[config.mk]
export PLATFORM = ihp-sg13g2
export DESIGN_NAME = seq_div
export DESIGN_NICKNAME = d
export VERILOG_FILES = /design/src/rtl/seq_div_pkg.sv /design/src/rtl/seq_div_step.sv /design/src/rtl/seq_div.sv
export SDC_FILE = /design/constraint.sdc
export NUM_CORES = 1
export LEC_CHECK = 0
export BUFFER_PORTS_ARGS = -buffer_cell sg13g2_buf_2
export CORE_ASPECT_RATIO = 1.1
export CORE_MARGIN = 25
export CORE_UTILIZATION = 35
export CTS_BUF_LIST = sg13g2_buf_16
export DETAILED_ROUTE_END_ITERATION = 10
export PLACE_DENSITY = 0.56
export SLEW_MARGIN = 40
export SYNTH_ARGS = -nofsm -noshare
export SYNTH_HDL_FRONTEND = slang
export SYNTH_HIERARCHICAL = 1
export SYNTH_SLANG_ARGS = --single-unit
[constraint.sdc]
create_clock -name clk -period 2.05 [get_ports clk]
set_input_delay 0.41 -clock clk [delete_from_list [all_inputs] [get_ports clk]]
set_output_delay 0.41 -clock clk [all_outputs]
set_load 0.02 [all_outputs]
[src/rtl/seq_div_pkg.sv]
`default_nettype none
// +----------------------------------------------------------------------------+
// | seq_div_pkg : state encoding, sign helper and divide-by-zero pattern       |
// | Rev 1.0                                                                    |
// +----------------------------------------------------------------------------+
package seq_div_pkg;

    typedef enum logic [1:0] {
        IDLE = 2'd0,
        RUN  = 2'd1,
        DONE = 2'd2
    } state_t;

    // Widest operand the sign helper can carry; signed builds need WIDTH < c_MAXW.
    localparam int                c_MAXW     = 64;
    localparam logic [c_MAXW-1:0] c_DBZ_QUOT = '1;

    // Two's-complement negate when neg is set; gives the magnitude of a negative value.
    function automatic logic [c_MAXW-1:0] neg_if(input logic [c_MAXW-1:0] v, input logic neg);
        return neg ? (c_MAXW'(0) - v) : v;
    endfunction

endpackage
`default_nettype wire

[src/rtl/seq_div_step.sv]
`default_nettype none
// +----------------------------------------------------------------------------+
// | seq_div_step : one combinational restoring-division step                   |
// | Rev 1.0                                                                    |
// +----------------------------------------------------------------------------+
module seq_div_step #(
    parameter int WIDTH = 8
) (
    input  logic [WIDTH-1:0] i_rem,
    input  logic             i_bit,
    input  logic [WIDTH-1:0] i_div,
    output logic [WIDTH-1:0] o_rem,
    output logic             o_q
);

    // The trial value keeps the bit shifted out of i_rem, so the compare never overflows.
    logic [WIDTH:0] w_trial;
    logic [WIDTH:0] w_diff;

    assign w_trial = {i_rem, i_bit};
    assign w_diff  = w_trial - {1'b0, i_div};
    assign o_q     = (w_trial >= {1'b0, i_div});
    assign o_rem   = o_q ? w_diff[WIDTH-1:0] : w_trial[WIDTH-1:0];

endmodule
`default_nettype wire

[src/rtl/seq_div.sv]
`default_nettype none
// +----------------------------------------------------------------------------+
// | seq_div : multi-cycle restoring divider, one quotient bit per clock        |
// | Optional signed operands with macro SEQ_DIV_SIGNED_EN.    Rev 1.0          |
// +----------------------------------------------------------------------------+
module seq_div
    import seq_div_pkg::*;
#(
    parameter int WIDTH = 8,
    parameter int CNT_W = $clog2(WIDTH + 1)
) (
    input  logic             clk,
    input  logic             rst,
    input  logic             start,
    input  logic             signed_mode,
    input  logic [WIDTH-1:0] a,
    input  logic [WIDTH-1:0] b,
    output logic             busy,
    output logic             done,
    output logic [WIDTH-1:0] quotient,
    output logic [WIDTH-1:0] remainder,
    output logic             div_by_zero
);

    state_t           r_state;
    logic [WIDTH-1:0] r_dvd;
    logic [WIDTH-1:0] r_div;
    logic [WIDTH-1:0] r_rem;
    logic [CNT_W-1:0] r_cnt;
    logic             r_busy;
    logic             r_done;
    logic [WIDTH-1:0] r_quot;
    logic [WIDTH-1:0] r_rmd;
    logic             r_dbz;

    logic [WIDTH-1:0] w_a_mag;
    logic [WIDTH-1:0] w_b_mag;
    logic [WIDTH-1:0] w_rem_next;
    logic             w_qbit;
    logic [WIDTH-1:0] w_q_raw;
    logic [WIDTH-1:0] w_quot_fin;
    logic [WIDTH-1:0] w_rem_fin;
    logic             w_load;

    seq_div_step #(.WIDTH(WIDTH)) u_step (
        .i_rem (r_rem),
        .i_bit (r_dvd[WIDTH-1]),
        .i_div (r_div),
        .o_rem (w_rem_next),
        .o_q   (w_qbit)
    );

    // The dividend register shifts out its MSB and fills with quotient bits from the right.
    assign w_q_raw = {r_dvd[WIDTH-2:0], w_qbit};
    assign w_load  = start && (r_state != RUN) && (b != '0);

`ifdef SEQ_DIV_SIGNED_EN
    logic              r_neg_q;
    logic              r_neg_r;
    logic              w_sa;
    logic              w_sb;
    logic [c_MAXW-1:0] w_amag_x;
    logic [c_MAXW-1:0] w_bmag_x;
    logic [c_MAXW-1:0] w_q_x;
    logic [c_MAXW-1:0] w_r_x;
    logic              w_unused_hi;

    assign w_sa       = signed_mode & a[WIDTH-1];
    assign w_sb       = signed_mode & b[WIDTH-1];
    assign w_amag_x   = neg_if(c_MAXW'(a), w_sa);
    assign w_bmag_x   = neg_if(c_MAXW'(b), w_sb);
    assign w_q_x      = neg_if(c_MAXW'(w_q_raw), r_neg_q);
    assign w_r_x      = neg_if(c_MAXW'(w_rem_next), r_neg_r);
    assign w_a_mag    = w_amag_x[WIDTH-1:0];
    assign w_b_mag    = w_bmag_x[WIDTH-1:0];
    assign w_quot_fin = w_q_x[WIDTH-1:0];
    assign w_rem_fin  = w_r_x[WIDTH-1:0];
    assign w_unused_hi = ^{w_amag_x[c_MAXW-1:WIDTH], w_bmag_x[c_MAXW-1:WIDTH],
                           w_q_x[c_MAXW-1:WIDTH], w_r_x[c_MAXW-1:WIDTH]};

    // Quotient sign is the XOR of operand signs; remainder follows the dividend.
    always_ff @(posedge clk or posedge rst) begin
        if (rst) begin
            r_neg_q <= 1'b0;
            r_neg_r <= 1'b0;
        end else if (w_load) begin
            r_neg_q <= w_sa ^ w_sb;
            r_neg_r <= w_sa;
        end
    end
`else
    logic w_unused_mode;

    assign w_unused_mode = signed_mode;
    assign w_a_mag       = a;
    assign w_b_mag       = b;
    assign w_quot_fin    = w_q_raw;
    assign w_rem_fin     = w_rem_next;
`endif

    always_ff @(posedge clk or posedge rst) begin
        if (rst) begin
            r_state <= IDLE;
            r_dvd   <= '0;
            r_div   <= '0;
            r_rem   <= '0;
            r_cnt   <= '0;
            r_busy  <= 1'b0;
            r_done  <= 1'b0;
            r_quot  <= '0;
            r_rmd   <= '0;
            r_dbz   <= 1'b0;
        end else begin
            r_done <= 1'b0;
            case (r_state)
                IDLE, DONE: begin
                    r_state <= IDLE;
                    if (w_load) begin
                        r_dvd   <= w_a_mag;
                        r_div   <= w_b_mag;
                        r_rem   <= '0;
                        r_cnt   <= CNT_W'(WIDTH);
                        r_busy  <= 1'b1;
                        r_state <= RUN;
                    end else if (start) begin
                        r_state <= DONE;
                        r_done  <= 1'b1;
                        r_quot  <= c_DBZ_QUOT[WIDTH-1:0];
                        r_rmd   <= a;
                        r_dbz   <= 1'b1;
                    end
                end
                RUN: begin
                    r_dvd <= w_q_raw;
                    r_rem <= w_rem_next;
                    r_cnt <= r_cnt - CNT_W'(1);
                    if (r_cnt == CNT_W'(1)) begin
                        r_state <= DONE;
                        r_busy  <= 1'b0;
                        r_done  <= 1'b1;
                        r_quot  <= w_quot_fin;
                        r_rmd   <= w_rem_fin;
                        r_dbz   <= 1'b0;
                    end
                end
                default: r_state <= IDLE;
            endcase
        end
    end

    assign busy        = r_busy;
    assign done        = r_done;
    assign quotient    = r_quot;
    assign remainder   = r_rmd;
    assign div_by_zero = r_dbz;

endmodule
`default_nettype wire

==> results of run 1 <==
==> worst max-delay path: stages, from the launching register on <==
cell	delay [ns]
sg13g2_dfrbpq_1	0.21
sg13g2_nand2b_2	0.12
sg13g2_a21o_1	0.14
sg13g2_a221oi_1	0.16
sg13g2_o21ai_1	0.30
sg13g2_nand4_1	0.18
sg13g2_xnor2_1	0.13
sg13g2_and2_1	0.10
sg13g2_a21o_1	0.11
sg13g2_mux2_1	0.11
==> sequential cells by signal (all words and copies together), names as in the netlist <==
register	count
quotient	8
r_div	8
r_dvd	8
r_rem	8
remainder	8
r_cnt	4
r_state	2
busy	1
div_by_zero	1
done	1
==> worst max path at each step <==
stage	from	endpoint	slack, ns	cells after the start
finish	r_dvd[7]	remainder[4]	0.38	9
floorplan	r_dvd[7]	remainder[4]	0.57	9
CTS	r_dvd[7]	remainder[4]	0.37	9
global placement	r_dvd[7]	remainder[4]	0.38	9
detailed placement	b[4]	quotient[7]	0.39	6
global route	r_dvd[7]	remainder[2]	0.21	9
==> power by group through the flow <==
stage	Combinational [W]	Clock, W	Sequential (W)
CTS	0.00191	0.000952	0.00217
detailed placement	0.00188	0	0.00218
finish	0.00188	0.000940	0.00217
floorplan	0.00136	0	0.00221
global route	0.00211	0.000988	0.00222
global placement	0.00188	0	0.00217
==> cell usage after synthesis <==
master / instances
sg13g2_a21oi_1: 9
sg13g2_inv_1: 17
sg13g2_nand2_2: 1
sg13g2_a21o_1: 20
sg13g2_dfrbpq_1: 49
sg13g2_and2_1: 10
sg13g2_a22oi_1: 5
sg13g2_or4_1: 1
sg13g2_nand2_1: 12
sg13g2_o21ai_1: 15
sg13g2_nand3b_1: 1
sg13g2_nand4_1: 4
sg13g2_a21oi_2: 1
sg13g2_buf_2: 4
sg13g2_nor2b_1: 13
sg13g2_a221oi_1: 9
sg13g2_buf_16: 1
sg13g2_nor2_2: 1
sg13g2_xnor2_1: 12
sg13g2_nand2b_2: 2
sg13g2_buf_1: 3
sg13g2_nand2b_1: 16
sg13g2_mux2_1: 26
sg13g2_nand3_1: 6
sg13g2_nor3_1: 1
sg13g2_buf_8: 1
sg13g2_or2_1: 3
sg13g2_nor4_2: 2
sg13g2_xor2_1: 1
sg13g2_or3_1: 4
sg13g2_nor2_1: 3
==> cells by family after synthesis <==
kind of cell,synth area share [%]
DFF,50.8
xor gates and xnor gates,4.00
muxes,9.99
and+or+nand+nor,16.3
buffers and inverters,4.65
AOI/OAI and AO/OA,14.2
==> metal layers <==
| metal | vias up | part of all wire (%) |
|---|---|---|
| Metal5 | - | 0 |
| Metal4 | 0 | 0.44 |
| Metal3 | 12 | 45 |
| Metal2 | 866 | 55 |
| Metal1 | 1053 | - |
==> per-stage QoR <==
stage               utilization (%)  hold WS, ns  instances  worst slack [ns]
global route                   43.1        0.315        317             0.211
global placement               39.7        0.279        301             0.378
finish                         43.1        0.285        317             0.380
floorplan                         -        0.269        253             0.568
CTS                            43.1        0.290        317             0.370
detailed placement             39.7        0.282        301             0.386
==> cell type report <==
class	instances	area [um2]
Inverter	17	92.5
Fill cell	778	7320
Timing Repair Buffer	57	515
Clock buffer	9	408
Clock inverter	7	38.1
Multi-Input combinational cell	178	2100
Sequential cell	49	2400
==> summary.md, run 1 <==
| Metric | Value |
|---|---|
| Outcome | completed |
| Syn nets | 273 |
| Global routing Metal4 resource utilization | 0% |
| Most utilized layer in the global route result | Metal2 |
| Count of state elements after synthesis | just under 50 |
| Starting Density | between 30% and 40% |
| Highest Clock Rate | approximately 0.6 GHz |
| Total congestion overflow | 0 |
| Internal Power | about 0.0035 W |
| Placed Area | 5110 um2 |
| Top-level port count | 39 |
| Net load switching power | roughly 0.0015 W |
| Fraction of power consumed by combinational cells | between 30% and 40% |
| Drt pass-1 iters | 4 |
| Root cell of the clock tree | sg13g2_buf_16 |
| Clock-pin slew of the registers on the worst-case setup and hold paths | ~0.02 ns |
| Post-detailed-route wirelength per cell | ~27 um |
| Data arrival, critical path | 1.71 ns |
| Count of input and output buffers | 37 |
| Leading cell types in the layout, fill and taps excluded | sg13g2_dfrbpq_1, sg13g2_buf_2, sg13g2_mux2_1 |
| ANT nets after route | 0 |
| Tap cell count | 0 |
| Most common cell after layout, fill and taps aside | sg13g2_dfrbpq_1 |
| Sum of internal, switching and leakage power | 0.00499 W |
| Max-Slew Margin vs Limit | between 80% and 90% |
| All-layer global routing usage | roughly 4.4% |
| Maximum buffer depth of the clock tree | 2 |
| Setup violators final | 0 |
| FF-to-FF Start | r_dvd[7] |
| Die extent in y | around 170 um |
| Sw frac | 29.2% |
| Metal4 wire length | 38 um |
| Worst reg-to-reg path cell count | 9 |
| Number of DRC markers in iteration 0 | 91 |
| Worst setup EP type | register |
| Number of cells on the worst hold path | 2 |
| DRC violation count after routing | 0 |
| Number of violations of the max-capacitance limit | 0 |
| Detailed placer's ending HPWL | slightly below 7 mm |
| Number of core rows | 31 |
| Fraction of power consumed by the clock network | 18.9% |
| Average via count per standard cell | roughly 6 |
| Capture endpoint of the worst hold path | div_by_zero |
| Setup slack, reg-to-reg | approximately 0.38 ns |
| Worst r2r dst | remainder[4] |
| Fraction of layout instances using a drive strength above 1 | 17.7% |
| Wire length of the first global-routing pass | about 14 mm |
| CP Data Required Time | 2.09 ns |
| Share of the cycle needed by the critical path after routing | approximately four fifths |
| HP Class | register to register |
| Sequential area share after synthesis | about half |
| Type of the worst setup path | register to register |
| P&R area growth vs syn | 17.7% |
| CTS buffer count | 9 |
| Hold path startpoint | div_by_zero |
| Routed wl Metal3 | 3.81 mm |
| Global placement routability congestion | 0.489 |
| Part of the total power dissipated in sequential elements | a little over two fifths |
| Library cell with the largest summed area after synthesis | sg13g2_dfrbpq_1 |
| H-tree Lvls | 3 |
| Number of antenna cells inserted | 0 |
| Post-Syn Area | 4720 um2 |
| Number of buffers inserted to repair setup after CTS | 0 |
| CTS tree | built |
| Largest driver fanout on the critical path | 6 |
| Net count of the finished layout | around 330 |
| Max-fanout violation count | 0 |
| Final hold violations | 0 |
| Clock Sink Count | 49 |
| Vias in the first global route | a little over 2000 |
| Post-cts gate resize count | 0 |
| Crit start category | register |
| Synth top area cells | sg13g2_dfrbpq_1, sg13g2_mux2_1, sg13g2_a21o_1 |
| Clock Latency Late Sink | roughly 0.16 ns |
| Vias | between 1500 and 2000 |
| Worst Max-Slew Pin Slew | about 0.41 ns |
| Die outline width | ~160 um |
| IR drop worst, VDD | roughly 8.5 mV |
| Fin. max-slew vios | 0 |
| Metal3 track demand over resource in global routing | 7.00% |
| Largest net degree at the start of global routing | 9 |
| Routed wire length | about 8.5 mm |
| Synth Instances | around 250 |
| Antenna violations before repair | 0 |
| P per Cell Area | between 800 and 900 nW/um2 |
| CORE AREA | roughly 13000 um2 |
| Setup clock skew after layout | approximately 0.0027 ns |
| Total of hold buffers inserted after clock tree synthesis | 0 |
| Syn avg cell area | 18.7 um2 |
| Fraction of synthesized cell area taken by the top area cell type | 50.8% |
| Number of different library cells in the post-synthesis netlist | 31 |
| DRT Metal2 WL | about 4.7 mm |
| Sum of negative setup slack | 0 ns |
| YS warnings | 4 |
| Full die area | between 20000 and 30000 um2 |
| Minimum clock period after layout | 1.67 ns |
| GR Util Metal2 | roughly 11% |
| Design area | 5560 um2 |
| RSZ-0062 raised after global routing | no |
| Leakage power | a little under 500 nW |
No activity file was read; power rests on OpenSTA's default activity.
==> run 2: changes to the inputs <==
==> constraint.sdc (replaced) <==
create_clock -name clk -period 1.7 [get_ports clk]
set_input_delay 0.34 -clock clk [delete_from_list [all_inputs] [get_ports clk]]
set_output_delay 0.34 -clock clk [all_outputs]
set_load 0.02 [all_outputs]
==> run 2 against run 1 <==
Net effect: routed wire length is 3.2% higher; sequential share of layout area down 0.97 points; largest power group unchanged; sequential power grew 19%; critical path type unchanged; first-iteration DRC count increased by 24%; combinational power grew 28%; total power up 23%; via count rose by 4.4%; critical endpoint is now remainder[7]; worst setup slack got worse by 0.28 ns; clock skew is 0.00077 ns lower.
==> summary.md, run 2 (same netlist as run 1, synthesis figures left out) <==
| Metric | Value |
|---|---|
| Number of DRC markers in iteration 0 | 113 (+24%) |
| IR drop worst, VDD | 10.1 mV (+19%) |
| CP Data Required Time | 1.74 ns (-0.35 ns) |
| Full die area | 27600 um2 (unchanged) |
| Max-Slew Margin vs Limit | 88.3% (+4.5 points) |
| Part of the total power dissipated in sequential elements | 42.2% (-1.2 points) |
| Fin. max-slew vios | 0 (unchanged) |
| # fillers | 778 (unchanged) |
| Total congestion overflow | 0 (unchanged) |
| Sum of negative setup slack | 0 ns (unchanged) |
| Drt pass-1 iters | 4 (unchanged) |
| Type of the worst setup path | register to register |
| Antenna violations before repair | 0 (unchanged) |
| Number of core rows | 31 (unchanged) |
| Top-level port count | 39 (unchanged) |
| Vias in the first global route | 2129 (+2.4%) |
| Data arrival, critical path | 1.64 ns (-0.07 ns) |
| P per Cell Area | 1080 nW/um2 (+20%) |
| Fraction of power consumed by combinational cells | 39.2% (+1.5 points) |
| Metal3 track demand over resource in global routing | 7.07% (+0.063 points) |
| CTS buffer count | 9 (unchanged) |
| Starting Density | 36.7% (unchanged) |
| Fraction of layout instances using a drive strength above 1 | 18.3% (+0.65 points) |
| Internal Power | 0.00432 W (+22%) |
| Most common cell after layout, fill and taps aside | sg13g2_dfrbpq_1 |
| Global placement routability congestion | 0.484 (-1.1%) |
| Detailed placer's ending HPWL | 7.02 mm (+4.1%) |
| Crit start category | register |
| Post-detailed-route wirelength per cell | 26.5 um (-1.8%) |
| Highest Clock Rate | 0.625 GHz (+4.4%) |
| H-tree Lvls | 3 (unchanged) |
| CTS tree | built |
| Root cell of the clock tree | sg13g2_buf_16 |
| All-layer global routing usage | 4.53% (+0.10 points) |
| Clock-pin slew of the registers on the worst-case setup and hold paths | 0.02 ns (about the same) |
| Minimum clock period after layout | 1.60 ns (-0.0705 ns) |
| Most utilized layer in the global route result | Metal2 |
| Global routing Metal4 resource utilization | 0.0668% (+0.067 points) |
| DRC violation count after routing | 0 (unchanged) |
| GR Util Metal2 | 11.6% (+0.32 points) |
| Fraction of power consumed by the clock network | 18.6% (-0.3 points) |
| Outcome | completed |
| Final hold slack | 0.289 ns (+0.00334 ns) |
| Largest net degree at the start of global routing | 9 (unchanged) |
| Vias | 2016 (+4.4%) |
| Setup violators final | 0 (unchanged) |
| Share of the cycle needed by the critical path after routing | 94.1% (+13 points) |
| Clock Latency Late Sink | 0.16 ns (about the same) |
| P&R area growth vs syn | 20.4% |
| Number of antenna cells inserted | 0 (unchanged) |
| Die outline width | 161 um (unchanged) |
| Net count of the finished layout | 348 (+4.8%) |
| ANT nets after route | 0 (unchanged) |
| Count of input and output buffers | 37 (unchanged) |
| End-of-flow core utilization | 44.1% (+0.99 points) |
| Average via count per standard cell | 6.05 (-0.61%) |
| Number of violations of the max-capacitance limit | 0 (unchanged) |
| Sw frac | 29.3% (+0.088 points) |
| Total of hold buffers inserted after clock tree synthesis | 0 (unchanged) |
| Wire length of the first global-routing pass | 13.8 mm (+1.8%) |
| Leading cell types in the layout, fill and taps excluded | sg13g2_dfrbpq_1, sg13g2_buf_2, sg13g2_buf_1 |
| Die extent in y | 172 um (unchanged) |
| Leakage power | 485 nW (-1.6%) |
| Worst Max-Slew Pin Slew | 0.293 ns (-0.112 ns) |
| Largest driver fanout on the critical path | 3 (-3) |
| CORE AREA | 12900 um2 (unchanged) |
| Net load switching power | 0.00179 W (+23%) |
| Clock Sink Count | 49 (unchanged) |
| Final hold violations | 0 (unchanged) |
| HP Class | register to register |
| Setup clock skew after layout | 0.00196 ns (-0.000775 ns) |
| Max-fanout violation count | 0 (unchanged) |
| Tap cell count | 0 (unchanged) |
| Routed wire length | 8.82 mm (+3.2%) |
| Maximum buffer depth of the clock tree | 2 (unchanged) |
| Worst setup EP type | register |
==> run 2: cell types whose count changed in the layout (fill, tap and decap cells not counted) <==
| cell | before | now |
|---|---|---|
| sg13g2_buf_1 | 17 | 29 |
| sg13g2_buf_2 | 38 | 42 |
| sg13g2_nor2b_1 | 13 | 12 |
| sg13g2_nor2b_2 | 0 | 1 |
==> run 2: layout make-up <==
class,count,area [um2],share of cell area [%]
sequential,49,2400,42.2
multi-input combinational,178,2100,37.0
timing repair buffer,73,639,11.2
clock buffer,9,408,7.18
inverter,17,92.5,1.63
clock inverter,7,38.1,0.670
==> run 2: timing repair <==
action / 4_1_cts / 5_1_grt
setup buffers: 0 / 2
gates resized for setup: 0 / 1
setup endpoints to repair: 0 / 1
==> run 2: power by group through the flow <==
stage	logic [W]	registers (W)	clock network (W)
final	0.00240	0.00258	0.00114
after global routing	0.00268	0.00263	0.00120
after CTS	0.00241	0.00258	0.00116
after detailed placement	0.00238	0.00260	0
after global placement	0.00238	0.00258	0
after floorplan	0.00164	0.00266	0
==> run 2: worst paths after layout <==
path                       slack [ns]        start  cells after the start           end
max                              0.10     r_dvd[7]                     11  remainder[7]
min                              0.29  div_by_zero                      2   div_by_zero
max reg2reg                      0.10     r_dvd[7]                     11  remainder[7]
min reg2reg                      0.29  div_by_zero                      2   div_by_zero
max in group asynchronous        0.77          rst                      4   quotient[7]
min in group asynchronous        0.53          rst                      2          done
==> run 2: routing by layer <==
layer,part of all wire (%),wire length (um),vias to the layer above
Metal5,0,0,-
Metal4,2.0,174,0
Metal3,44,3900,37
Metal2,54,4750,899
Metal1,-,-,1080
==> run 2: worst max-delay path, stage by stage, from the launching register on <==
cell and delay (ns):
sg13g2_dfrbpq_1 0.19, sg13g2_nand2b_2 0.12, sg13g2_buf_1 0.09, sg13g2_a221oi_1 0.16, sg13g2_or4_1 0.15, sg13g2_buf_1 0.10
sg13g2_nand4_1 0.12, sg13g2_nand3_1 0.09, sg13g2_mux2_1 0.17, sg13g2_and2_1 0.08, sg13g2_a21o_1 0.11, sg13g2_mux2_1 0.11
==> run 2: through the flow <==
stage                     std cells  area, um2  total power (W)  worst slack (ns)
after global placement          315       5220          0.00496             0.123
final                           333       5680          0.00611             0.101
after global routing            333       5680          0.00651          -0.00185
after CTS                       331       5660          0.00616            0.0897
after detailed placement        315       5220          0.00498             0.101
after floorplan                 253       4720          0.00431             0.218
==> run 3: changes to the inputs <==
--- a/config.mk
+++ b/config.mk
@@ -5,6 +5,7 @@
 export SDC_FILE = /design/constraint.sdc
 export NUM_CORES = 1
 export LEC_CHECK = 0
+export ABC_AREA = 1
 export BUFFER_PORTS_ARGS = -buffer_cell sg13g2_buf_2
 export CORE_ASPECT_RATIO = 1.1
 export CORE_MARGIN = 25
==> run 3 against run 2 <==
Net effect: sequential power barely moved; combinational power rose by 6%; area after synthesis rose by 2.6%; highest routed layer unchanged; via count rose by 8.8%; first-iteration DRC count rose by 2.7%; largest cell class unchanged.
==> summary.md, run 3 <==
| Metric | Value |
|---|---|
| Count of input and output buffers | 37 (unchanged) |
| GR Util Metal2 | 11.7% (+0.18 points) |
| CP Data Required Time | 1.74 ns (about the same) |
| Most instantiated cells after synthesis | sg13g2_nand2_1, sg13g2_dfrbpq_1, sg13g2_inv_1 |
| Outcome | completed |
| Design area | 5900 um2 (+3.8%) |
| Data arrival, critical path | 1.63 ns (about the same) |
| Total of hold buffers inserted after clock tree synthesis | 0 (unchanged) |
| HP Class | register to register |
| RSZ-0062 raised after global routing | yes |
| Sw frac | 31.9% (+2.6 points) |
| Setup slack, reg-to-reg | 0.11 ns (about the same) |
| Average via count per standard cell | 5.21 (-14%) |
| All-layer global routing usage | 4.41% (-0.12 points) |
| Clock-pin slew of the registers on the worst-case setup and hold paths | 0.02 ns (about the same) |
| Type of the worst setup path | register to register |
| Maximum buffer depth of the clock tree | 2 (unchanged) |
| Detailed placer's ending HPWL | 6.88 mm (-2.0%) |
| Most utilized layer in the global route result | Metal2 |
| Primary flip-flop cell chosen by synthesis mapping | sg13g2_dfrbpq_1 |
| Post-detailed-route wirelength per cell | 21.0 um (-21%) |
| Stages on worst setup path | 19 (+8) |
| Share of the cycle needed by the critical path after routing | 93.6% (-0.43 points) |
| Number of DRC markers in iteration 0 | 116 (+2.7%) |
| Fraction of synthesized cell area taken by the top area cell type | 49.6% (-1.3 points) |
| Die extent in y | 173 um (+0.91%) |
| Sequential area share after synthesis | 49.6% (-1.3 points) |
| Number of violations of the max-capacitance limit | 0 (unchanged) |
| Total congestion overflow | 0 (unchanged) |
| Syn avg cell area | 14.4 um2 (-23%) |
| Fraction of power consumed by the clock network | 18.1% (-0.5 points) |
| Leakage power | 500 nW (+3.1%) |
| Clock Sink Count | 49 (unchanged) |
| Top-level port count | 39 (unchanged) |
| Starting Density | 36.0% (-0.70 points) |
| Critical path buffer and inverter count | 2 (unchanged) |
| Largest driver fanout on the critical path | 4 (+1) |
| Dominant delay contributor by cell family on the critical path | simple AND/OR/NAND/NOR gates |
| Number of cells on the worst hold path | 2 (unchanged) |
| Largest net degree at the start of global routing | 9 (unchanged) |
| Wire length of the first global-routing pass | 14.3 mm (+3.4%) |
| Syn nets | 356 (+30%) |
| CORE AREA | 13500 um2 (+4.6%) |
| Antenna violations before repair | 0 (unchanged) |
| Global placement routability congestion | 0.484 (about the same) |
| H-tree Lvls | 3 (unchanged) |
| Number of antenna cells inserted | 0 (unchanged) |
| Net load switching power | 0.00201 W (+12%) |
| Root cell of the clock tree | sg13g2_buf_16 |
| Setup clock skew after layout | 0.00221 ns (+0.000249 ns) |
| Drt pass-1 iters | 4 (unchanged) |
| Critical path, cell by cell | inv_4, nor2_2, o21ai_1, nand2_1, nand2_2, nand2_2, nand2_2, nand2_2, nand2_2, nand2_2, nand3_1, nand3_1, nand2_2, buf_2, o21ai_1, nand2_1, o21ai_1, nand2_2, nand2_2 |
| Global routing Metal4 resource utilization | 0.0474% (-0.019 points) |
| Hold path startpoint | busy |
| CTS tree | built |
| Placed Area | 5310 um2 (+1.8%) |
| Die outline width | 162 um (+0.88%) |
| ANT nets after route | 0 (unchanged) |
| Fin. max-slew vios | 0 (unchanged) |
| P&R area growth vs syn | 21.8% |
| Worst setup EP type | register |
| Synth Instances | 336 (+33%) |
| Cell with the most instances on the worst path | sg13g2_nand2_2 |
| Worst Max-Slew Pin Slew | 0.242 ns (-0.0514 ns) |
| Full die area | 28100 um2 (+1.8%) |
| FF-to-FF Start | r_div[1] |
| Worst r2r dst | remainder[6] |
| Sum of internal, switching and leakage power | 0.00629 W (+3.0%) |
| DRC violation count after routing | 0 (unchanged) |
| Leading cell types in the layout, fill and taps excluded | sg13g2_nand2_1, sg13g2_dfrbpq_1, sg13g2_buf_2 |
| Routed wire length | 8.83 mm (+0.15%) |
| Setup violators final | 0 (unchanged) |
| Library cell with the largest summed area after synthesis | sg13g2_dfrbpq_1 |
| Final hold slack | 0.296 ns (+0.00727 ns) |
| Net count of the finished layout | 436 (+25%) |
| CTS buffer count | 9 (unchanged) |
| YS warnings | 4 (unchanged) |
| Minimum clock period after layout | 1.59 ns (-0.00734 ns) |
| Capture endpoint of the worst hold path | busy |
| Tap cell count | 0 (unchanged) |
| Metal3 track demand over resource in global routing | 6.41% (-0.66 points) |
| Fraction of layout instances using a drive strength above 1 | 24.2% (+5.9 points) |
| Part of the total power dissipated in sequential elements | 41.3% (-0.9 points) |
| Max-Slew Margin vs Limit | 90.4% (+2.0 points) |
| Number of different library cells in the post-synthesis netlist | 20 (-35%) |
| Clock Latency Late Sink | 0.16 ns (about the same) |
| Highest Clock Rate | 0.628 GHz (+0.46%) |
| IR drop worst, VDD | 9.02 mV (-11%) |
| Vias | 2193 (+8.8%) |
| Internal Power | 0.00428 W (-0.86%) |
| Crit start category | register |
| Max stage delay on crit path | 0.19 ns (about the same) |
| Final hold violations | 0 (unchanged) |
| Fraction of power consumed by combinational cells | 40.5% (+1.3 points) |
| Vias in the first global route | 2317 (+8.8%) |
| Most common cell after layout, fill and taps aside | sg13g2_nand2_1 |
| Number of core rows | 32 (+3.2%) |
| Max-fanout violation count | 0 (unchanged) |
| Worst reg-to-reg path cell count | 19 (+8) |
| Count of state elements after synthesis | 49 (unchanged) |
| Post-Syn Area | 4840 um2 (+2.6%) |
| P per Cell Area | 1070 nW/um2 (-0.80%) |
| Most instantiated library cell after synthesis | sg13g2_nand2_1 |
| Cell with the largest stage delay on the worst path | sg13g2_dfrbpq_2 |
| Synth top area cells | sg13g2_dfrbpq_1, sg13g2_nand2_1, sg13g2_nand3_1 |
==> run 3: changes by cell type after synthesis, moves of 8 or more <==
cell,before,now
sg13g2_nor2_1,3,25
sg13g2_nand2_1,12,85
sg13g2_inv_1,17,30
sg13g2_and2_1,10,0
sg13g2_nor3_1,1,9
sg13g2_mux2_1,26,0
sg13g2_a221oi_1,9,0
sg13g2_nand2_2,1,18
sg13g2_nand3_1,6,23
sg13g2_a21o_1,20,1
sg13g2_nor2_2,1,11
==> run 3: layout make-up <==
| type | count | area (um2) |
|---|---|---|
| sequential | 49 | 2410 |
| inverter | 33 | 192 |
| timing repair buffer | 82 | 706 |
| clock inverter | 7 | 38.1 |
| fill | 867 | 7570 |
| multi-input combinational | 241 | 2150 |
| clock buffer | 9 | 408 |
==> run 3: worst register-to-register path: stages (launching register included) <==
cell and delay, ns:
sg13g2_dfrbpq_2 0.19, sg13g2_inv_4 0.03, sg13g2_nor2_2 0.05, sg13g2_o21ai_1 0.10, sg13g2_nand2_1 0.06, sg13g2_nand2_2 0.06
sg13g2_nand2_2 0.04, sg13g2_nand2_2 0.06, sg13g2_nand2_2 0.04, sg13g2_nand2_2 0.06, sg13g2_nand2_2 0.04, sg13g2_nand3_1 0.09
sg13g2_nand3_1 0.06, sg13g2_nand2_2 0.11, sg13g2_buf_2 0.11, sg13g2_o21ai_1 0.09, sg13g2_nand2_1 0.09, sg13g2_o21ai_1 0.10
sg13g2_nand2_2 0.07, sg13g2_nand2_2 0.04
==> run 3: what timing repair did <==
| action | CTS | global route |
|---|---|---|
| gates resized for setup | 0 | 20 |
| endpoints found under the setup margin | 0 | 9 |
| setup buffers | 0 | 8 |
==> run 3: cells by family (layout without fill, tap and decap cells) <==
group	after synthesis	in the layout	share of synthesized area, %
AND/OR/NAND/NOR	194	194	33.3
flip-flops	49	49	49.6
XOR/XNOR	10	10	3.00
AO/OA/AOI/OAI	37	37	7.01
buffers and inverters	46	131	7.12
==> run 3: power groups by stage <==
stage	sequential (W)	clock (W)	combinational, W
finish	0.00260	0.00114	0.00255
global route	0.00266	0.00121	0.00286
CTS	0.00260	0.00117	0.00230
detailed placement	0.00261	0	0.00228
global placement	0.00260	0	0.00225
floorplan	0.00267	0	0.00162
==> run 3: metrics by stage <==
stage,instances,setup TNS [ns],util [%],setup slack [ns]
after CTS,413,0,42.7,0.00242
after global routing,421,-0.0476,43.8,-0.0370
final,421,0,43.8,0.108
after detailed placement,397,0,39.4,0.0173
after floorplan,336,0,-,0.223
after global placement,397,0,39.4,0.0382
==> run 3: layer usage <==
layer	wire length (um)	share of wire, %	vias to the layer above
Metal1	-	-	1257
Metal2	5230	59	927
Metal3	3550	40	9
Metal4	47	0.53	0
Metal5	0	0	-
==> run 3: how the worst max path moves through the flow <==
stage	to	from
after global placement	remainder[3]	r_dvd[7]
after detailed placement	remainder[3]	r_dvd[7]
after floorplan	remainder[6]	r_div[0]
after global routing	remainder[0]	r_rem[0]
final	remainder[6]	r_div[1]
after CTS	remainder[3]	r_dvd[7]
